## config.mk

```make
export PLATFORM = asap7
export DESIGN_NAME = id_stage
export DESIGN_NICKNAME = d
export VERILOG_FILES = /design/src/rtl/id_stage.sv
export SDC_FILE = /design/constraint.sdc
export NUM_CORES = 2
export LEC_CHECK = 0
export BUFFER_PORTS_ARGS = -buffer_cell BUFx2_ASAP7_75t_R
export CAP_MARGIN = 10
export CORE_MARGIN = 2
export CORE_UTILIZATION = 35
export CORNER = TC
export CTS_BUF_LIST = BUFx8_ASAP7_75t_R
export CTS_CLUSTER_DIAMETER = 25
export CTS_CLUSTER_SIZE = 40
export DETAILED_ROUTE_END_ITERATION = 10
export GPL_ROUTABILITY_DRIVEN = 0
export GPL_TIMING_DRIVEN = 0
export SLEW_MARGIN = 20
export SYNTH_ARGS = -nofsm -noshare
export SYNTH_HDL_FRONTEND = slang
export SYNTH_SLANG_ARGS = --single-unit
export TNS_END_PERCENT = 50
```

## constraint.sdc

```tcl
# times in ps, capacitances in fF
create_clock -name clk -period 523 [get_ports clk]
set_input_delay 26.15 -clock clk [delete_from_list [all_inputs] [get_ports clk]]
set_output_delay 26.15 -clock clk [all_outputs]
set_load 5 [all_outputs]
```

## src/rtl/id_stage.sv

```systemverilog
// MIPS instruction decode stage: register file read, opcode/funct decode, ID/EX register.
// Optional ID_WB_BYPASS_EN: same-cycle writeback data replaces the register-file read.
module id_stage #(
    parameter int unsigned DATA_W = 32
) (
    input  logic              clk,
    input  logic              reset_n,
    input  logic              in_valid,
    output logic              in_ready,
    input  logic [31:0]       instr,
    input  logic              flush,
    output logic              out_valid,
    input  logic              out_ready,
    output logic [DATA_W-1:0] alu_a,
    output logic [DATA_W-1:0] alu_b,
    output logic [3:0]        alu_select,
    output logic [DATA_W-1:0] store_data,
    output logic [4:0]        dest_reg,
    output logic              reg_write,
    output logic              mem_read,
    output logic              mem_write,
    output logic              branch,
    output logic              illegal,
    input  logic              wb_en,
    input  logic [4:0]        wb_addr,
    input  logic [DATA_W-1:0] wb_data
);

    localparam logic [3:0] SelAdd = 4'b0000;
    localparam logic [3:0] SelSub = 4'b0001;
    localparam logic [3:0] SelAnd = 4'b0110;
    localparam logic [3:0] SelOr  = 4'b0111;
    localparam logic [3:0] SelLui = 4'b1100;

    localparam logic [5:0] OpRtype = 6'h00;
    localparam logic [5:0] OpBeq   = 6'h04;
    localparam logic [5:0] OpAddi  = 6'h08;
    localparam logic [5:0] OpAddiu = 6'h09;
    localparam logic [5:0] OpAndi  = 6'h0C;
    localparam logic [5:0] OpOri   = 6'h0D;
    localparam logic [5:0] OpLui   = 6'h0F;
    localparam logic [5:0] OpLw    = 6'h23;
    localparam logic [5:0] OpSw    = 6'h2B;

    typedef enum logic {StEmpty, StFull} state_e;

    // Instruction fields
    logic [5:0]  opcode;
    logic [4:0]  rs;
    logic [4:0]  rt;
    logic [4:0]  rd;
    logic [5:0]  funct;
    logic [15:0] imm;
    logic        unused_shamt;

    assign opcode       = instr[31:26];
    assign rs           = instr[25:21];
    assign rt           = instr[20:16];
    assign rd           = instr[15:11];
    assign funct        = instr[5:0];
    assign imm          = instr[15:0];
    assign unused_shamt = ^instr[10:6];

    // Register file; entry 0 is never written so it always reads zero.
    logic [DATA_W-1:0] rf_q [32];

    always_ff @(posedge clk or negedge reset_n) begin
        if (!reset_n) begin
            for (int i = 0; i < 32; i++) begin
                rf_q[i] <= '0;
            end
        end else if (wb_en && (wb_addr != 5'd0)) begin
            rf_q[wb_addr] <= wb_data;
        end
    end

    logic [DATA_W-1:0] rs_val;
    logic [DATA_W-1:0] rt_val;

    always_comb begin
        rs_val = rf_q[rs];
        rt_val = rf_q[rt];
`ifdef ID_WB_BYPASS_EN
        if (wb_en && (wb_addr != 5'd0) && (wb_addr == rs)) begin
            rs_val = wb_data;
        end
        if (wb_en && (wb_addr != 5'd0) && (wb_addr == rt)) begin
            rt_val = wb_data;
        end
`endif
    end

    // Decode
    logic              dec_legal;
    logic [3:0]        dec_sel;
    logic [DATA_W-1:0] dec_b;
    logic [4:0]        dec_dest;
    logic              dec_rw;
    logic              dec_mr;
    logic              dec_mw;
    logic              dec_br;
    logic [DATA_W-1:0] imm_sext;
    logic [DATA_W-1:0] imm_zext;
    logic [DATA_W-1:0] imm_high;

    assign imm_sext = {{(DATA_W-16){imm[15]}}, imm};
    assign imm_zext = {{(DATA_W-16){1'b0}}, imm};
    assign imm_high = {imm, {(DATA_W-16){1'b0}}};

    always_comb begin
        dec_legal = 1'b1;
        dec_sel   = SelAdd;
        dec_b     = imm_sext;
        dec_dest  = rt;
        dec_rw    = 1'b1;
        dec_mr    = 1'b0;
        dec_mw    = 1'b0;
        dec_br    = 1'b0;
        unique case (opcode)
            OpRtype: begin
                dec_b    = rt_val;
                dec_dest = rd;
                unique case (funct)
                    6'h20, 6'h21: dec_sel = SelAdd;
                    6'h22, 6'h23: dec_sel = SelSub;
                    6'h24:        dec_sel = SelAnd;
                    6'h25:        dec_sel = SelOr;
                    default:      dec_legal = 1'b0;
                endcase
            end
            OpAddi, OpAddiu: dec_sel = SelAdd;
            OpAndi: begin
                dec_sel = SelAnd;
                dec_b   = imm_zext;
            end
            OpOri: begin
                dec_sel = SelOr;
                dec_b   = imm_zext;
            end
            OpLui: begin
                dec_sel = SelLui;
                dec_b   = imm_high;
            end
            OpLw: dec_mr = 1'b1;
            OpSw: begin
                dec_mw = 1'b1;
                dec_rw = 1'b0;
            end
            OpBeq: begin
                dec_sel = SelSub;
                dec_b   = rt_val;
                dec_br  = 1'b1;
                dec_rw  = 1'b0;
            end
            default: dec_legal = 1'b0;
        endcase
        // Writes to $0 are architecturally discarded.
        if (dec_dest == 5'd0) begin
            dec_rw = 1'b0;
        end
    end

    // ID/EX pipeline register
    state_e state_q;
    logic   accept;

    assign out_valid = (state_q == StFull);
    assign in_ready  = !out_valid || out_ready;
    assign accept    = in_valid && in_ready;

    always_ff @(posedge clk or negedge reset_n) begin
        if (!reset_n) begin
            state_q    <= StEmpty;
            alu_a      <= '0;
            alu_b      <= '0;
            alu_select <= '0;
            store_data <= '0;
            dest_reg   <= '0;
            reg_write  <= 1'b0;
            mem_read   <= 1'b0;
            mem_write  <= 1'b0;
            branch     <= 1'b0;
            illegal    <= 1'b0;
        end else begin
            illegal <= 1'b0;
            if (flush) begin
                state_q <= StEmpty;
            end else if (accept && dec_legal) begin
                state_q    <= StFull;
                alu_a      <= rs_val;
                alu_b      <= dec_b;
                alu_select <= dec_sel;
                store_data <= rt_val;
                dest_reg   <= dec_dest;
                reg_write  <= dec_rw;
                mem_read   <= dec_mr;
                mem_write  <= dec_mw;
                branch     <= dec_br;
            end else if (accept) begin
                // Illegal instruction becomes a bubble; any held entry was consumed.
                state_q <= StEmpty;
                illegal <= 1'b1;
            end else if (out_ready) begin
                state_q <= StEmpty;
            end
        end
    end

endmodule

```

==> results by stage <==
Outcome:
- The flow ran to the end, and the final reports show no timing, DRC or antenna violations.

Placement:
- The estimated wirelength of the detail-placed design is 32,600 um.
- At the placement stage, the worst setup path has a slack of 103 ps.
- The count of buffers added on input and output ports is 175.
- Summing all placed instances gives a cell area of 0.00108 mm2.
- The number of placed instances, taps included, is 9,401.

Worst setup path:
- Setup slack on the worst reg-to-reg path comes out at 143 ps.
- STA classifies the critical path startpoint as an input pin.
- The worst setup path is captured at an async pin.
- The arrival time of data at the critical path endpoint is 525 ps.
- The family with the most delay on the worst path is buffers and inverters.
- The critical path buffer and inverter count is 11.
- The critical path's slowest cell is BUFx24_ASAP7_75t_R.
- For the worst setup path, the data required time is 663 ps.
- For this run, the slowest stage of the critical path takes 60 ps.
- Counting cells, the worst reg-to-reg path comes to 11.
- The kind of critical path is input pin to async pin.
- The maximum fanout encountered on the critical timing path is 77.
- The worst register-to-register path ends at alu_select[0].
- Traced cell by cell, the critical path runs through BUFx2, BUFx2, BUFx2, BUFx8, BUFx2, BUFx24, BUFx24, BUFx24, BUFx24, BUFx24, BUFx24.
- The cell repeated most along the worst path is BUFx24_ASAP7_75t_R.
- The launching point of the worst reg2reg path is out_valid.

Drt:
- After the first detailed-routing iteration, the DRC count stood at 3,254.
- The average detailed-routed wire length per instance is 4.39 um.
- After detailed routing, the wire length on M2 is 13,200 um.
- After detailed routing, the number of vias per cell comes to 9.20.
- The M3 routed wirelength is 19,200 um.
- The routed design has 42,600 um of wire.
- The first-pass iteration count of the detailed router is 8.
- The residual DRC count is 0.
- Once detail routing completed, the nets flagged for antenna violations numbered 0.
- Summing over every cut layer, the via total after detailed routing is 89,300.
- The routed design uses 7740 um of M4 wire.

Finish:
- The register with the most flip-flops in the layout has 992 of them.
- The library cell used most frequently in the layout, excluding fill and tap cells, is AO21x1_ASAP7_75t_R.
- For this run, the share of the core covered by cells in the final layout is 39.2%.
- For this run, the post-layout net count is 9,198.
- The top cell types in the final layout, fill and taps aside, are AO21x1_ASAP7_75t_R, BUFx2_ASAP7_75t_R, DFFASRHQNx1_ASAP7_75t_R, TIEHIx1_ASAP7_75t_R, NOR2x1_ASAP7_75t_R.
- The layout has 14,100 filler cells.
- The fraction of final layout cells with drive strength greater than 1 is 28.3%.
- The number of non-filler instances in the completed layout is 9,712.
- The area growth from synthesis to layout is 11.3%.
- The diode insertion count for antenna repair is 0.
- The largest register by flop count is rf_q.
- The post-route standard cell area excluding fillers is 0.00110 mm2.

STA:
- The post-route worst setup slack is 138 ps.
- Setup violations remaining at the end of the flow were counted as 0.
- Setup repair after global routing left no endpoint under its margin.
- For this run, the top clock speed supported by timing is 2.60 GHz.
- The max-slew violation total from the final report was 0.
- The clock period minus final worst setup slack is 385 ps.
- Headroom to the max-slew limit came out at 21.7%.
- Between clock sinks in the finished design, the worst skew comes to 22.3 ps.
- The number of failing hold endpoints at the final stage is 0.
- The slew at the pin closest to its max-slew limit is 251 ps.
- The fraction of the cycle the final worst path needs is 73.6%.

Floorplanning:
- The I/O pin count is 187.
- The region available for standard cell placement spans 0.00281 mm2.
- The height of the chip is 57.3 um.
- The die covers 0.00328 mm2.
- Measured along the x axis, the die boundary spans 57.3 um.
- For this configuration, the core starts out at a cell density of 35.3%.
- In this run the core area contains 196 standard-cell rows.

Synthesis:
- The mean cell area of the mapped netlist is 0.132 um2.
- In this run, synthesis produced a sequential element count of 1,103.
- The cell taking the most area after synthesis is DFFASRHQNx1_ASAP7_75t_R.
- The synthesized netlist devotes 0% of its cell area to adder and majority cells.
- The synthesized netlist cell count is 7,517.
- The synthesized netlist devotes 22.9% of its cell area to simple gates.
- The synthesized-area fraction occupied by ao, oa, aoi and oai cells is 26.5%.
- The xor/xnor cell area share of the yosys netlist is 0%.
- By area the synthesized netlist is led by DFFASRHQNx1_ASAP7_75t_R, AO21x1_ASAP7_75t_R, OA211x2_ASAP7_75t_R, NOR2x1_ASAP7_75t_R, NAND2x1_ASAP7_75t_R.
- For this run, the number of Yosys warnings is 1.
- The top-area cell type share of the netlist area is 42.1%.
- The sequential fraction of the synthesis area is 42.1%.
- The unique cell type count in the Yosys netlist is 44.
- The prevailing post-synth register cell is DFFASRHQNx1_ASAP7_75t_R.
- The mapped cell area is 993 um2.
- Counting flops with an async set or reset pin after synthesis yields a share of 100%.
- After synthesis, the largest family of logic cells by area is compound AO/OA/AOI/OAI gates.

GRT:
- Entering global routing, the biggest net connects 78 pins.
- Global routing used 14.7% of the available tracks across all layers.
- The global route total overflow is 0.
- The first global-routing pass estimated 55,700 um of wire.
- The via count of the first global-routing pass is 72,000.

Power:
- Per report_power, the sequential group accounts for 48.3% of the total.
- Overall power consumption after layout is estimated at 0.00768 W.
- The power density relative to cell area is 6960 mW/mm2.
- The clock network accounts for 12.6% of the total power.
- The cell-internal power is 0.00478 W.
- The switching power is 0.00291 W.
- Across the VDD grid, the largest voltage drop is 0.00307 V.
- The switching share of power is 37.8%.
- The portion of total power attributed to combinational logic is 39.0%.
- In this run the static leakage power is 699 nW.

Hold path:
- Along the worst hold path, the cell count comes to 6.
- For hold timing, the worst endpoint is rf_q[976].
- The startpoint identified for the worst hold timing path is wb_data[16].
- The worst hold-check path type is input pin to flip-flop.

Clocking:
- The tree is rooted in a BUFx8_ASAP7_75t_R.
- The clock sink total is 1,103.
- TritonCTS built the clock tree.
- The clock latency reported for the late side of the worst-skew pair is 126 ps.
- The number of H-tree levels is 1.
- In this run, post-CTS hold repair placed 279 buffers.
- Clock-pin slew was measured on the worst setup and hold paths at 42 ps.
- The buffer depth of the longest clock path is 3.
- The CTS buffer count is 31.
- The number of buffers inserted to repair setup after CTS is 0.

Flow run:
- The max-cap violation count is 0.
-- layout make-up --
class	count	area [um2]	area share, %
plain buffers	757	56.8	5.15
clock buffers	31	5.42	0.491
clock inverters	1	0.219	0.0198
inverters	628	27.5	2.49
multi-input cells	5028	490	44.4
flip-flops and latches	1103	418	37.9
well taps	590	17.2	1.56
tie cells	1103	48.2	4.37
repair buffers	471	40.7	3.69
-- power by group through the flow --
stage	Combinational, W	Sequential (W)	Clock, W
2_1_floorplan	0.00228	0.00369	0
3_3_place_gp	0.00282	0.00389	0
3_5_place_dp	0.00287	0.00378	0
4_1_cts	0.00294	0.00370	0.000959
5_1_grt	0.00308	0.00375	0.00102
6_report	0.00300	0.00371	0.000971
-- per-stage QoR --
| stage | hold slack, ps | setup TNS, ps |
|---|---|---|
| final | 8.30 | 0 |
| after global routing | 2.14 | 0 |
| after CTS | 1.90 | 0 |
| after detailed placement | 52.3 | 0 |
| after global placement | 51.9 | -1757250 |
| after floorplan | 4.99 | 0 |
-- kinds of logic (layout without fill, tap and decap cells) --
group	count (synthesis)	count (layout)
and+or+nand+nor	2578	2578
AOI/OAI and AO/OA	2450	2450
buffers and inverters	1385	1888
DFF	1103	1103
other	1	1103
-- worst max path at each step --
| stage | start | slack [ps] | to | cells past startpoint |
|---|---|---|---|---|
| 3_5_place_dp | instr[17] | 103 | alu_b[1] | 9 |
| 3_3_place_gp | reset_n | -1812 | rf_q[102] | 1 |
| 5_1_grt | out_valid | 135 | alu_select[0] | 11 |
| 2_1_floorplan | out_valid | 200 | mem_read | 9 |
| 6_report | reset_n | 138 | rf_q[110] | 11 |
| 4_1_cts | out_valid | 151 | alu_select[0] | 11 |
-- routing by layer --
| metal | up-vias | global-route usage (%) | part of all wire [%] |
|---|---|---|---|
| M1 | 27600 | - | - |
| M2 | 50000 | 32.3 | 31 |
| M3 | 10400 | 28.2 | 45 |
| M4 | 1181 | 7.08 | 18 |
| M5 | 95 | 4.68 | 5.3 |
| M6 | 39 | 0.117 | 0.19 |
| M7 | - | 0.466 | 0.42 |
-- synth_stat cells (5+ instances only) --
cell	n
AOI21x1_ASAP7_75t_R	11
BUFx2_ASAP7_75t_R	689
OA21x2_ASAP7_75t_R	170
AO31x2_ASAP7_75t_R	33
OR3x1_ASAP7_75t_R	247
OR2x2_ASAP7_75t_R	56
OA31x2_ASAP7_75t_R	19
OA211x2_ASAP7_75t_R	839
AO221x1_ASAP7_75t_R	53
NOR2x1_ASAP7_75t_R	1000
BUFx4f_ASAP7_75t_R	9
NAND2x1_ASAP7_75t_R	887
AND3x1_ASAP7_75t_R	200
OR4x1_ASAP7_75t_R	51
OAI21x1_ASAP7_75t_R	16
OA22x2_ASAP7_75t_R	20
AOI22x1_ASAP7_75t_R	18
AO22x2_ASAP7_75t_R	16
INVx1_ASAP7_75t_R	626
AOI211x1_ASAP7_75t_R	35
DFFASRHQNx1_ASAP7_75t_R	1103
AO21x1_ASAP7_75t_R	1154
BUFx6f_ASAP7_75t_R	7
AND5x1_ASAP7_75t_R	5
BUFx3_ASAP7_75t_R	52
AND4x1_ASAP7_75t_R	16
AND2x2_ASAP7_75t_R	110
OA33x2_ASAP7_75t_R	46
AO221x2_ASAP7_75t_R	5
-- tightest hold or removal path: stages --
cell and delay [ps]:
BUFx2_ASAP7_75t_R 15, BUFx2_ASAP7_75t_R 17, BUFx2_ASAP7_75t_R 18, BUFx2_ASAP7_75t_R 27
AO21x1_ASAP7_75t_R 25, BUFx2_ASAP7_75t_R 18
Note: power is estimated with default switching activity, not from simulation.
